==> src/rtl/mips_ctrl_decoder.sv <==
// rtl/mips_ctrl_decoder.sv - registered MIPS main control and ALU-op decoder
// Optional out_Illegal flag for unsupported encodings under `define CTRL_ILLEGAL_FLAG_EN.
module mips_ctrl_decoder (
  input  logic       clk,
  input  logic       rst_n,
  input  logic [5:0] Op,
  input  logic [5:0] Func,
  output logic       out_MemWrite,
  output logic       out_RegWrite,
  output logic       out_MemToReg,
  output logic       out_ExtendType,
  output logic       out_AluSrc,
  output logic       out_RegDst,
  output logic       out_Branch,
  output logic       out_Shift_16bit,
  output logic       out_JL,
  output logic       out_Halfword,
  output logic       out_Byte,
  output logic       out_J,
  output logic       out_Jr,
  output logic [3:0] out_ALU_Ctr
`ifdef CTRL_ILLEGAL_FLAG_EN
  ,
  output logic       out_Illegal
`endif
);

  localparam logic [3:0] ALU_ADD  = 4'b0000;
  localparam logic [3:0] ALU_SUB  = 4'b0001;
  localparam logic [3:0] ALU_AND  = 4'b0010;
  localparam logic [3:0] ALU_OR   = 4'b0011;
  localparam logic [3:0] ALU_XOR  = 4'b0100;
  localparam logic [3:0] ALU_NOR  = 4'b0101;
  localparam logic [3:0] ALU_SLT  = 4'b0110;
  localparam logic [3:0] ALU_SLTU = 4'b0111;
  localparam logic [3:0] ALU_SLL  = 4'b1000;
  localparam logic [3:0] ALU_SRL  = 4'b1001;
  localparam logic [3:0] ALU_SRA  = 4'b1010;

  logic       mem_write, reg_write, mem_to_reg, extend_type, alu_src, reg_dst;
  logic       branch, shift_16, jl, halfword, byte_acc, jump, jump_reg, illegal;
  logic [3:0] alu_ctr;

  always_comb begin
    mem_write   = 1'b0;
    reg_write   = 1'b0;
    mem_to_reg  = 1'b0;
    extend_type = 1'b0;
    alu_src     = 1'b0;
    reg_dst     = 1'b0;
    branch      = 1'b0;
    shift_16    = 1'b0;
    jl          = 1'b0;
    halfword    = 1'b0;
    byte_acc    = 1'b0;
    jump        = 1'b0;
    jump_reg    = 1'b0;
    illegal     = 1'b0;
    alu_ctr     = ALU_ADD;
    case (Op)
      6'b000000: begin
        reg_write = 1'b1;
        reg_dst   = 1'b1;
        case (Func)
          6'b100000, 6'b100001: alu_ctr = ALU_ADD;
          6'b100010, 6'b100011: alu_ctr = ALU_SUB;
          6'b100100: alu_ctr = ALU_AND;
          6'b100101: alu_ctr = ALU_OR;
          6'b100110: alu_ctr = ALU_XOR;
          6'b100111: alu_ctr = ALU_NOR;
          6'b101010: alu_ctr = ALU_SLT;
          6'b101011: alu_ctr = ALU_SLTU;
          6'b000000: alu_ctr = ALU_SLL;
          6'b000010: alu_ctr = ALU_SRL;
          6'b000011: alu_ctr = ALU_SRA;
          6'b001000: begin
            reg_write = 1'b0;
            reg_dst   = 1'b0;
            jump_reg  = 1'b1;
          end
          default: begin
            reg_write = 1'b0;
            reg_dst   = 1'b0;
            illegal   = 1'b1;
          end
        endcase
      end
      6'b001000, 6'b001001: begin reg_write = 1'b1; alu_src = 1'b1; extend_type = 1'b1; end
      6'b001010: begin reg_write = 1'b1; alu_src = 1'b1; extend_type = 1'b1; alu_ctr = ALU_SLT; end
      6'b001011: begin reg_write = 1'b1; alu_src = 1'b1; extend_type = 1'b1; alu_ctr = ALU_SLTU; end
      6'b001100: begin reg_write = 1'b1; alu_src = 1'b1; alu_ctr = ALU_AND; end
      6'b001101: begin reg_write = 1'b1; alu_src = 1'b1; alu_ctr = ALU_OR; end
      6'b001110: begin reg_write = 1'b1; alu_src = 1'b1; alu_ctr = ALU_XOR; end
      6'b001111: begin reg_write = 1'b1; alu_src = 1'b1; shift_16 = 1'b1; end
      // Loads and stores share address generation: sign-extended offset plus base.
      6'b100011, 6'b100001, 6'b100000: begin
        reg_write   = 1'b1;
        alu_src     = 1'b1;
        mem_to_reg  = 1'b1;
        extend_type = 1'b1;
        halfword    = (Op == 6'b100001);
        byte_acc    = (Op == 6'b100000);
      end
      6'b101011, 6'b101001, 6'b101000: begin
        mem_write   = 1'b1;
        alu_src     = 1'b1;
        extend_type = 1'b1;
        halfword    = (Op == 6'b101001);
        byte_acc    = (Op == 6'b101000);
      end
      6'b000100: begin branch = 1'b1; extend_type = 1'b1; alu_ctr = ALU_SUB; end
      6'b000010: jump = 1'b1;
      6'b000011: begin jump = 1'b1; jl = 1'b1; reg_write = 1'b1; end
      default: illegal = 1'b1;
    endcase
  end

  always_ff @(posedge clk or negedge rst_n) begin
    if (!rst_n) begin
      out_MemWrite    <= 1'b0;
      out_RegWrite    <= 1'b0;
      out_MemToReg    <= 1'b0;
      out_ExtendType  <= 1'b0;
      out_AluSrc      <= 1'b0;
      out_RegDst      <= 1'b0;
      out_Branch      <= 1'b0;
      out_Shift_16bit <= 1'b0;
      out_JL          <= 1'b0;
      out_Halfword    <= 1'b0;
      out_Byte        <= 1'b0;
      out_J           <= 1'b0;
      out_Jr          <= 1'b0;
      out_ALU_Ctr     <= 4'b0000;
    end else begin
      out_MemWrite    <= mem_write;
      out_RegWrite    <= reg_write;
      out_MemToReg    <= mem_to_reg;
      out_ExtendType  <= extend_type;
      out_AluSrc      <= alu_src;
      out_RegDst      <= reg_dst;
      out_Branch      <= branch;
      out_Shift_16bit <= shift_16;
      out_JL          <= jl;
      out_Halfword    <= halfword;
      out_Byte        <= byte_acc;
      out_J           <= jump;
      out_Jr          <= jump_reg;
      out_ALU_Ctr     <= alu_ctr;
    end
  end

`ifdef CTRL_ILLEGAL_FLAG_EN
  always_ff @(posedge clk or negedge rst_n) begin
    if (!rst_n) out_Illegal <= 1'b0;
    else        out_Illegal <= illegal;
  end
`else
  logic unused_illegal;
  assign unused_illegal = illegal;
`endif

endmodule

==> config.mk <==
export PLATFORM = asap7
export DESIGN_NAME = mips_ctrl_decoder
export DESIGN_NICKNAME = d
export VERILOG_FILES = /design/src/rtl/mips_ctrl_decoder.sv
export SDC_FILE = /design/constraint.sdc
export NUM_CORES = 1
export LEC_CHECK = 0
export BUFFER_PORTS_ARGS = -buffer_cell BUFx2_ASAP7_75t_R
export CORE_UTILIZATION = 25
export CORNER = BC
export CTS_CLUSTER_SIZE = 12
export DETAILED_ROUTE_END_ITERATION = 12
export SLEW_MARGIN = 25
export SYNTH_ARGS = -nofsm -noshare
export SYNTH_HDL_FRONTEND = slang
export SYNTH_SLANG_ARGS = --single-unit
export TNS_END_PERCENT = 10
==> constraint.sdc <==
# times in ps, capacitances in fF
create_clock -name clk -period 180 [get_ports clk]
set_clock_uncertainty 20 [all_clocks]
set_input_delay 54 -clock clk [delete_from_list [all_inputs] [get_ports clk]]
set_output_delay 54 -clock clk [all_outputs]
set_load 2 [all_outputs]
Yosys cells after proc, flatten, opt, wreduce, memory -nomap -nowiden
Cells that the tools add are included.

storage, ports and cells
  flip-flop bits (word level) = 17
  bits in latches = 0
  memory bits (writable) = 0
  bits in read-only memories = 0
  input port bits = 14
  logic and storage cells = 71
  memories = 0

cells by class
  $add $sub $neg = 0
  $mul = 0
  divide/modulo/power cells = 0
  magnitude comparators = 0
  equal/unequal tests = 30
  shifts and indexed selects = 0
  muxes and demuxes = 17
  bitwise logic cells = 0
  reduce and logical (&&, ||, !) cells = 10

operator list
  kind                  number
  $eq A6 B6 Y1 const B  16
  $eq A6 B4 Y1 const B  9
  $pmux W4 S10          1
  $pmux W4 S7           1
  $eq A6 B2 Y1 const B  4
  $reduce_or A14 Y1     1
  $reduce_or A13 Y1     1
  $logic_not A6 Y1      2
  $mux W1               12
  $reduce_or A12 Y1     1
  $reduce_or A11 Y1     1
  $eq A6 B3 Y1 const B  1
  $pmux W1 S2           3
  $reduce_or A3 Y1      2
  $reduce_or A2 Y1      2

Depth between registers and ports, before layout
Gate-level depths: netlist of run 1.

  depth in word-level cells = 4
  depth in mapped cells = 5

Worst setup path after synthesis of run 1
No wires, ideal clock.

  path type = input-to-reg
  from = input Op[3]
  to = register out_Jr
  arrival = 129.5 ps
  setup slack = 15.7 ps
  cell stages on the path = 5
  cell sequence = BUFx4f > NOR2x2 > NAND3x1 > OR5x1 > INVx1

between the ends
  longest elaborated chain between the ends = 2

RTL lines
  item                  line  source
  start, declared       6     input logic [5:0] Op,
  $logic_not A6 Y1      60    case (Op)
  $mux W1               60
  named net jump_reg    41    logic branch, shift_16, jl, halfword, byte_acc, jump, jump_reg, illegal;
  end signal, assigned  147   out_Jr <= jump_reg;
  end, declared         20    output logic out_Jr,

The timed path passes the listed nets, and every way through them passes these cells.

Worst setup path after layout of run 1
  from = register out_ALU_Ctr[1]
  to = output out_ALU_Ctr[1]

RTL lines
  item                    line  source
  start, declared         21    output logic [3:0] out_ALU_Ctr
  start signal, assigned  148   out_ALU_Ctr <= alu_ctr;

No word-level cell between the ends.

==> results.yml, run 1 <==
timing:
  fin_crit_sh: 0.9476
  fmax_ghz: 5.863
  tightest_slew_ps: 52.52
  finalHoldViolations: 0
  relSlewSlack: 0.8359
  rsz0062_at_grt: "no"
  fin_setup_tns_ps: 0
  setup_viol: 0
  finalCriticalPeriod_ps: 170.6
  slew_viol_final: 0
detailed_routing:
  firstDrtPassIters: 2
  m4WireLength_microns: 20
  first_iter_violations: 16
  ant_nets: 0
  route.m3.wl_microns: 95
  finalWirelength_microns: 237
  m2_length_microns: 108
  vias: 1019
  vias_per_cell: 4.807
  drc: 0
  wire_per_inst_microns: 1.118
clock_network:
  cts_hold_buf: 0
  ctsResizeCount: 0
  clk_pin_slew_ps: 19
  cts_tree: "done"
  cts_made_buffers: 3
  clock-sinks: 17
  clockBufferDepth: 2
  cts_setup_buffers: 0
  root_buffer: "BUFx2"
  h-tree-depth: 1
power_and_ir_drop:
  ir_drop_uv: 2415
  leakage_uw: 0.008469
  p_per_area_nw_per_um2: 11580
finish:
  regArea_sq_um: 6.444
  fin_nets: 173
  post-route-cell-area_sq_um: 18.76
  largest_register_ffs: 4
  insertedDiodeCount: 0
  drive_above_1_share: 0.3734
  multi_input_area_sq_um: 5.511
  final_cells: 212
  fill_cells: 275
  top_register: "out_ALU_Ctr"
  syn_to_final_growth_pct: 36.77
critical_path:
  slowest_stage: "DFFASRHQNx1"
  critPathCaptureType: "primary output"
  critPathKind: "reg -> out"
  cp_max_fo: 1
  start_kind: "flop"
  required_ps: 106
  crit_chain: "INVx1 > BUFx2"
  critPathMaxStageDelay_ps: 43
  worstPathArrival_ps: 97
  path_delay_family: "flip-flops"
  worst-path-buf-inv: 2
global_route:
  grt_max_degree: 18
  grt-ovfl-total: 0
  grt_use_total: 0.03479
  grt_pass1_wl_microns: 405
  grt_pass1_vias: 935
synthesis:
  synth_area_leaders: "DFFASRHQNx1, INVx1, AND4x1"
  synth_seq_cells: 17
  postSynthAreaPerCell_sq_um: 0.1332
  synth.top_cell.area_share: 0.4697
  synth_top_area_cell: "DFFASRHQNx1"
  synth_seq_area_share: 0.4697
  synth_area_sq_um: 13.72
  ys.flop_type: "DFFASRHQNx1"
  ys_warn_count: 1
  netlist_instances: 103
  synth-async-reset-ratio: 1.000
  synth_cell_types: 27
placed_design:
  gp_congestion: 0.4798
  placedCellCount: 208
  dpl.hpwl_microns: 207
  place_area_sq_um: 18.47
  port_buffers: 30
die:
  std_cell_rows: 27
  chipHeight_microns: 9.408
  die_w_microns: 9.408
  die_area_sq_um: 88.51
  coreArea_sq_um: 53.54
  num_io_pins: 31
  start_util: 0.2563
hold_path:
  hold_path.class: "in -> async"
job:
  cap_violations: 0
outcome:
  run_status: "complete, no violations"
synthesized netlist by cell type (2+ instances only):
cell type,n
NOR2x2,3
AND2x2,3
AO21x1,4
NAND2x1,3
INVx1,30
OA211x2,2
XOR2x2,2
NOR2x1,2
BUFx6f,2
AND3x1,6
DFFASRHQNx1,17
OR3x1,4
AND4x2,2
OA21x2,3
AND4x1,7
AO22x1,2
worst paths after layout:
kind                                           from                  endpoint  slack (ps)  cells after the start
max                        out_ALU_Ctr[1]$_DFF_PN0_            out_ALU_Ctr[1]           9                      2
min                                           rst_n  out_ExtendType$_DFF_PN0_           6                      1
max in group asynchronous                     rst_n  out_ALU_Ctr[0]$_DFF_PN0_         122                      1
min in group clk                              Op[4]      out_AluSrc$_DFF_PN0_          11                      2
report_power, final:
part / switching [uW] / total (uW) / internal (uW)
clock: 40.1 / 69.7 / 29.7
sequential: 0.938 / 86.9 / 85.9
combinational: 34.5 / 60.7 / 26.2
total: 75.5 / 217 / 142
final cells by class:
cell class                      instances  area share
Timing Repair Buffer                   38      0.1538
Inverter                               30     0.06993
Tie cell                               17     0.03963
Tap cell                               54     0.08392
Multi-Input combinational cell         52      0.2937
Sequential cell                        17      0.3434
Clock buffer                            4     0.01554
cells by family after synthesis:
family | count (synthesis) | synth area share
compound gates | 16 | 0.1275
flops | 17 | 0.4697
other cells | 1 | 0.003188
xor+xnor | 2 | 0.02338
buf+inv | 33 | 0.1254
simple gates | 34 | 0.2508
stage by stage:
step | hold slack [ps] | total power (uW) | setup slack (ps) | util
after floorplan | 17.10 | 127.3 | 15.73 | -
after global placement | 40.34 | 150.4 | 2.266 | 0.3450
after detailed placement | 40.32 | 150.2 | 1.589 | 0.3450
after CTS | 5.814 | 218.8 | 8.325 | 0.3505
after global routing | 4.697 | 227.1 | 4.740 | 0.3505
final | 5.614 | 217.3 | 9.438 | 0.3505
placed cells by master, fill, tap and decap left out:
| cell | Yosys | routed |
|---|---|---|
| AO21x1 | 4 | 4 |
| NOR2x1 | 2 | 2 |
| OR2x2 | 1 | 1 |
| NAND2x1 | 3 | 3 |
| XOR2x2 | 2 | 2 |
| NOR2x2 | 3 | 3 |
| AND3x1 | 6 | 6 |
| TIEHIx1 | 1 | 17 |
| INVx1 | 30 | 30 |
| AND2x2 | 3 | 3 |
| BUFx3 | 0 | 8 |
| OR3x1 | 4 | 4 |
| NAND3x1 | 1 | 1 |
| AO32x1 | 1 | 1 |
| AO22x1 | 2 | 2 |
| AND4x1 | 7 | 7 |
| DFFASRHQNx1 | 17 | 17 |
| OAI22x1 | 1 | 1 |
| AND4x2 | 2 | 2 |
| BUFx2 | 0 | 34 |
| OAI21x1 | 1 | 1 |
| OR5x1 | 1 | 1 |
| AND5x1 | 1 | 1 |
| AO21x2 | 1 | 1 |
| OA21x2 | 3 | 3 |
| OA211x2 | 2 | 2 |
| AOI21x1 | 1 | 1 |
per-layer routing:
layer,vias up,part of all wire,global-route usage
M1,425,-,-
M6,0,0,0
M7,-,0,0
M2,517,0.46,0.08522
M4,14,0.084,0.008850
M3,63,0.40,0.05773
M5,0,0.051,0.01996
(Power assumes the default switching activity.)
==> run 2, diff against run 1 <==
Settings changed: CELL_PAD_IN_SITES_DETAIL_PLACEMENT set to 0, CELL_PAD_IN_SITES_GLOBAL_PLACEMENT set to 1, PLACE_DENSITY_LB_ADDON set to 0.1.
==> results.yml, run 2 (same netlist as run 1, synthesis figures left out) <==
finish:
  regArea_sq_um: 6.444
  largest_register_ffs: 4
  fill_cells: 287
  fin_nets: 174
  drive_above_1_share: 0.3774
  insertedDiodeCount: 0
  top_register: "out_ALU_Ctr"
  layout_commonest_cell: "BUFx2"
  final_core_util: 0.3521
  final_cell_mix: "BUFx2, INVx1, DFFASRHQNx1, TIEHIx1, BUFx3"
  multi_input_area_sq_um: 5.511
  syn_to_final_growth_pct: 37.40
  post-route-cell-area_sq_um: 18.85
critical_path:
  crit_chain: "INVx1 > BUFx2"
  start_kind: "flop"
  slowest_stage: "DFFASRHQNx1"
  required_ps: 106
  cp_max_fo: 1
  cp-startpoint: "out_ALU_Ctr[0]$_DFF_PN0_"
  worstPathArrival_ps: 97
  critPathKind: "reg -> out"
  critPathMaxStageDelay_ps: 43
  critPathCaptureType: "primary output"
detailed_routing:
  top_layer_used: "M5"
  first_iter_violations: 19
  route.m3.wl_microns: 100
  vias: 1049
  m4WireLength_microns: 19
  drc: 0
  m2_length_microns: 111
  firstDrtPassIters: 2
  wire_per_inst_microns: 1.164
  finalWirelength_microns: 248
  vias_per_cell: 4.925
  ant_nets: 0
outcome:
  run_status: "complete, no violations"
power_and_ir_drop:
  p_clk_frac: 0.325
  p_comb_frac: 0.280
  p_switching_uw: 77.18
  power_uw: 219.4
  p_seq_frac: 0.396
  p_int_uw: 142.3
  p_per_area_nw_per_um2: 11640
  switching_share: 0.3517
  ir_drop_uv: 2167
  leakage_uw: 0.008535
die:
  die_w_microns: 9.408
  start_util: 0.2563
  coreArea_sq_um: 53.54
  std_cell_rows: 27
  chipHeight_microns: 9.408
  die_area_sq_um: 88.51
  num_io_pins: 31
global_route:
  grt_max_degree: 18
  grt-ovfl-total: 0
  grt_pass1_vias: 988
  grt_pass1_wl_microns: 416
  grt_use_total: 0.03644
job:
  cap_violations: 0
clock_network:
  clock-sinks: 17
  h-tree-depth: 1
  cts_hold_buf: 0
  cts_tree: "done"
  clk_pin_slew_ps: 20
  cts_made_buffers: 3
  ctsResizeCount: 0
  clockBufferDepth: 2
  cts_setup_buffers: 0
  root_buffer: "BUFx2"
timing:
  finalHoldViolations: 0
  fin_crit_sh: 0.9502
  relSlewSlack: 0.8328
  tightest_slew_ps: 53.49
  setup_viol: 0
  fmax_ghz: 5.847
  rsz0062_at_grt: "no"
  fin_hold_ws_ps: 5.013
  finalCriticalPeriod_ps: 171.0
  slew_viol_final: 0
  fin_setup_tns_ps: 0
placed_design:
  dpl.hpwl_microns: 213.6
  port_buffers: 30
  gp_congestion: 0.5048
  place_area_sq_um: 18.56
hold_path:
  hold_path.class: "in -> async"
## run 2: cell count changes in the layout (fill, tap and decap cells not counted)
| cell | previous run | this run |
|---|---|---|
| BUFx3 | 8 | 9 |
## run 2: power groups by stage
stage	Combinational (uW)	Clock (uW)	Sequential, uW
2_1_floorplan	37.9	0	89.4
3_3_place_gp	61.9	0	89.5
3_5_place_dp	61.8	0	89.5
4_1_cts	61.8	73.1	86.8
5_1_grt	64.9	75.9	86.9
6_report	61.3	71.3	86.8
## run 2: metal layers
layer	track usage	vias to the layer above
M1	-	427
M2	0.08904	542
M4	0.006986	16
M5	0.02629	0
M3	0.05844	64
M6	0	0
M7	0	-
## run 2: layout make-up
cell class / instances / area share
clock buffer: 4 / 0.01547
inverter: 30 / 0.06961
multi-input combinational: 52 / 0.2923
sequential: 17 / 0.3418
tap: 54 / 0.08353
tie: 17 / 0.03944
timing repair buffer: 39 / 0.1578
## run 2: path summary, 6_finish.rpt
check                                            to  slack (ps)
worst max-delay path                 out_ALU_Ctr[0]           9
worst min-delay path       out_ExtendType$_DFF_PN0_           5
max in group asynchronous          out_Jr$_DFF_PN0_         123
min in group clk               out_AluSrc$_DFF_PN0_          11
## run 2: critical path: cells and delay by family (launching register included)
family                 cells  cell delay, ps
DFF                        1              43
buffers and inverters      2              22
## run 2: stage by stage
stage,std cells,setup WS [ps]
floorplan,119,15.73
global placement,209,2.005
detailed placement,209,2.859
CTS,213,7.750
global route,213,3.816
finish,213,8.967
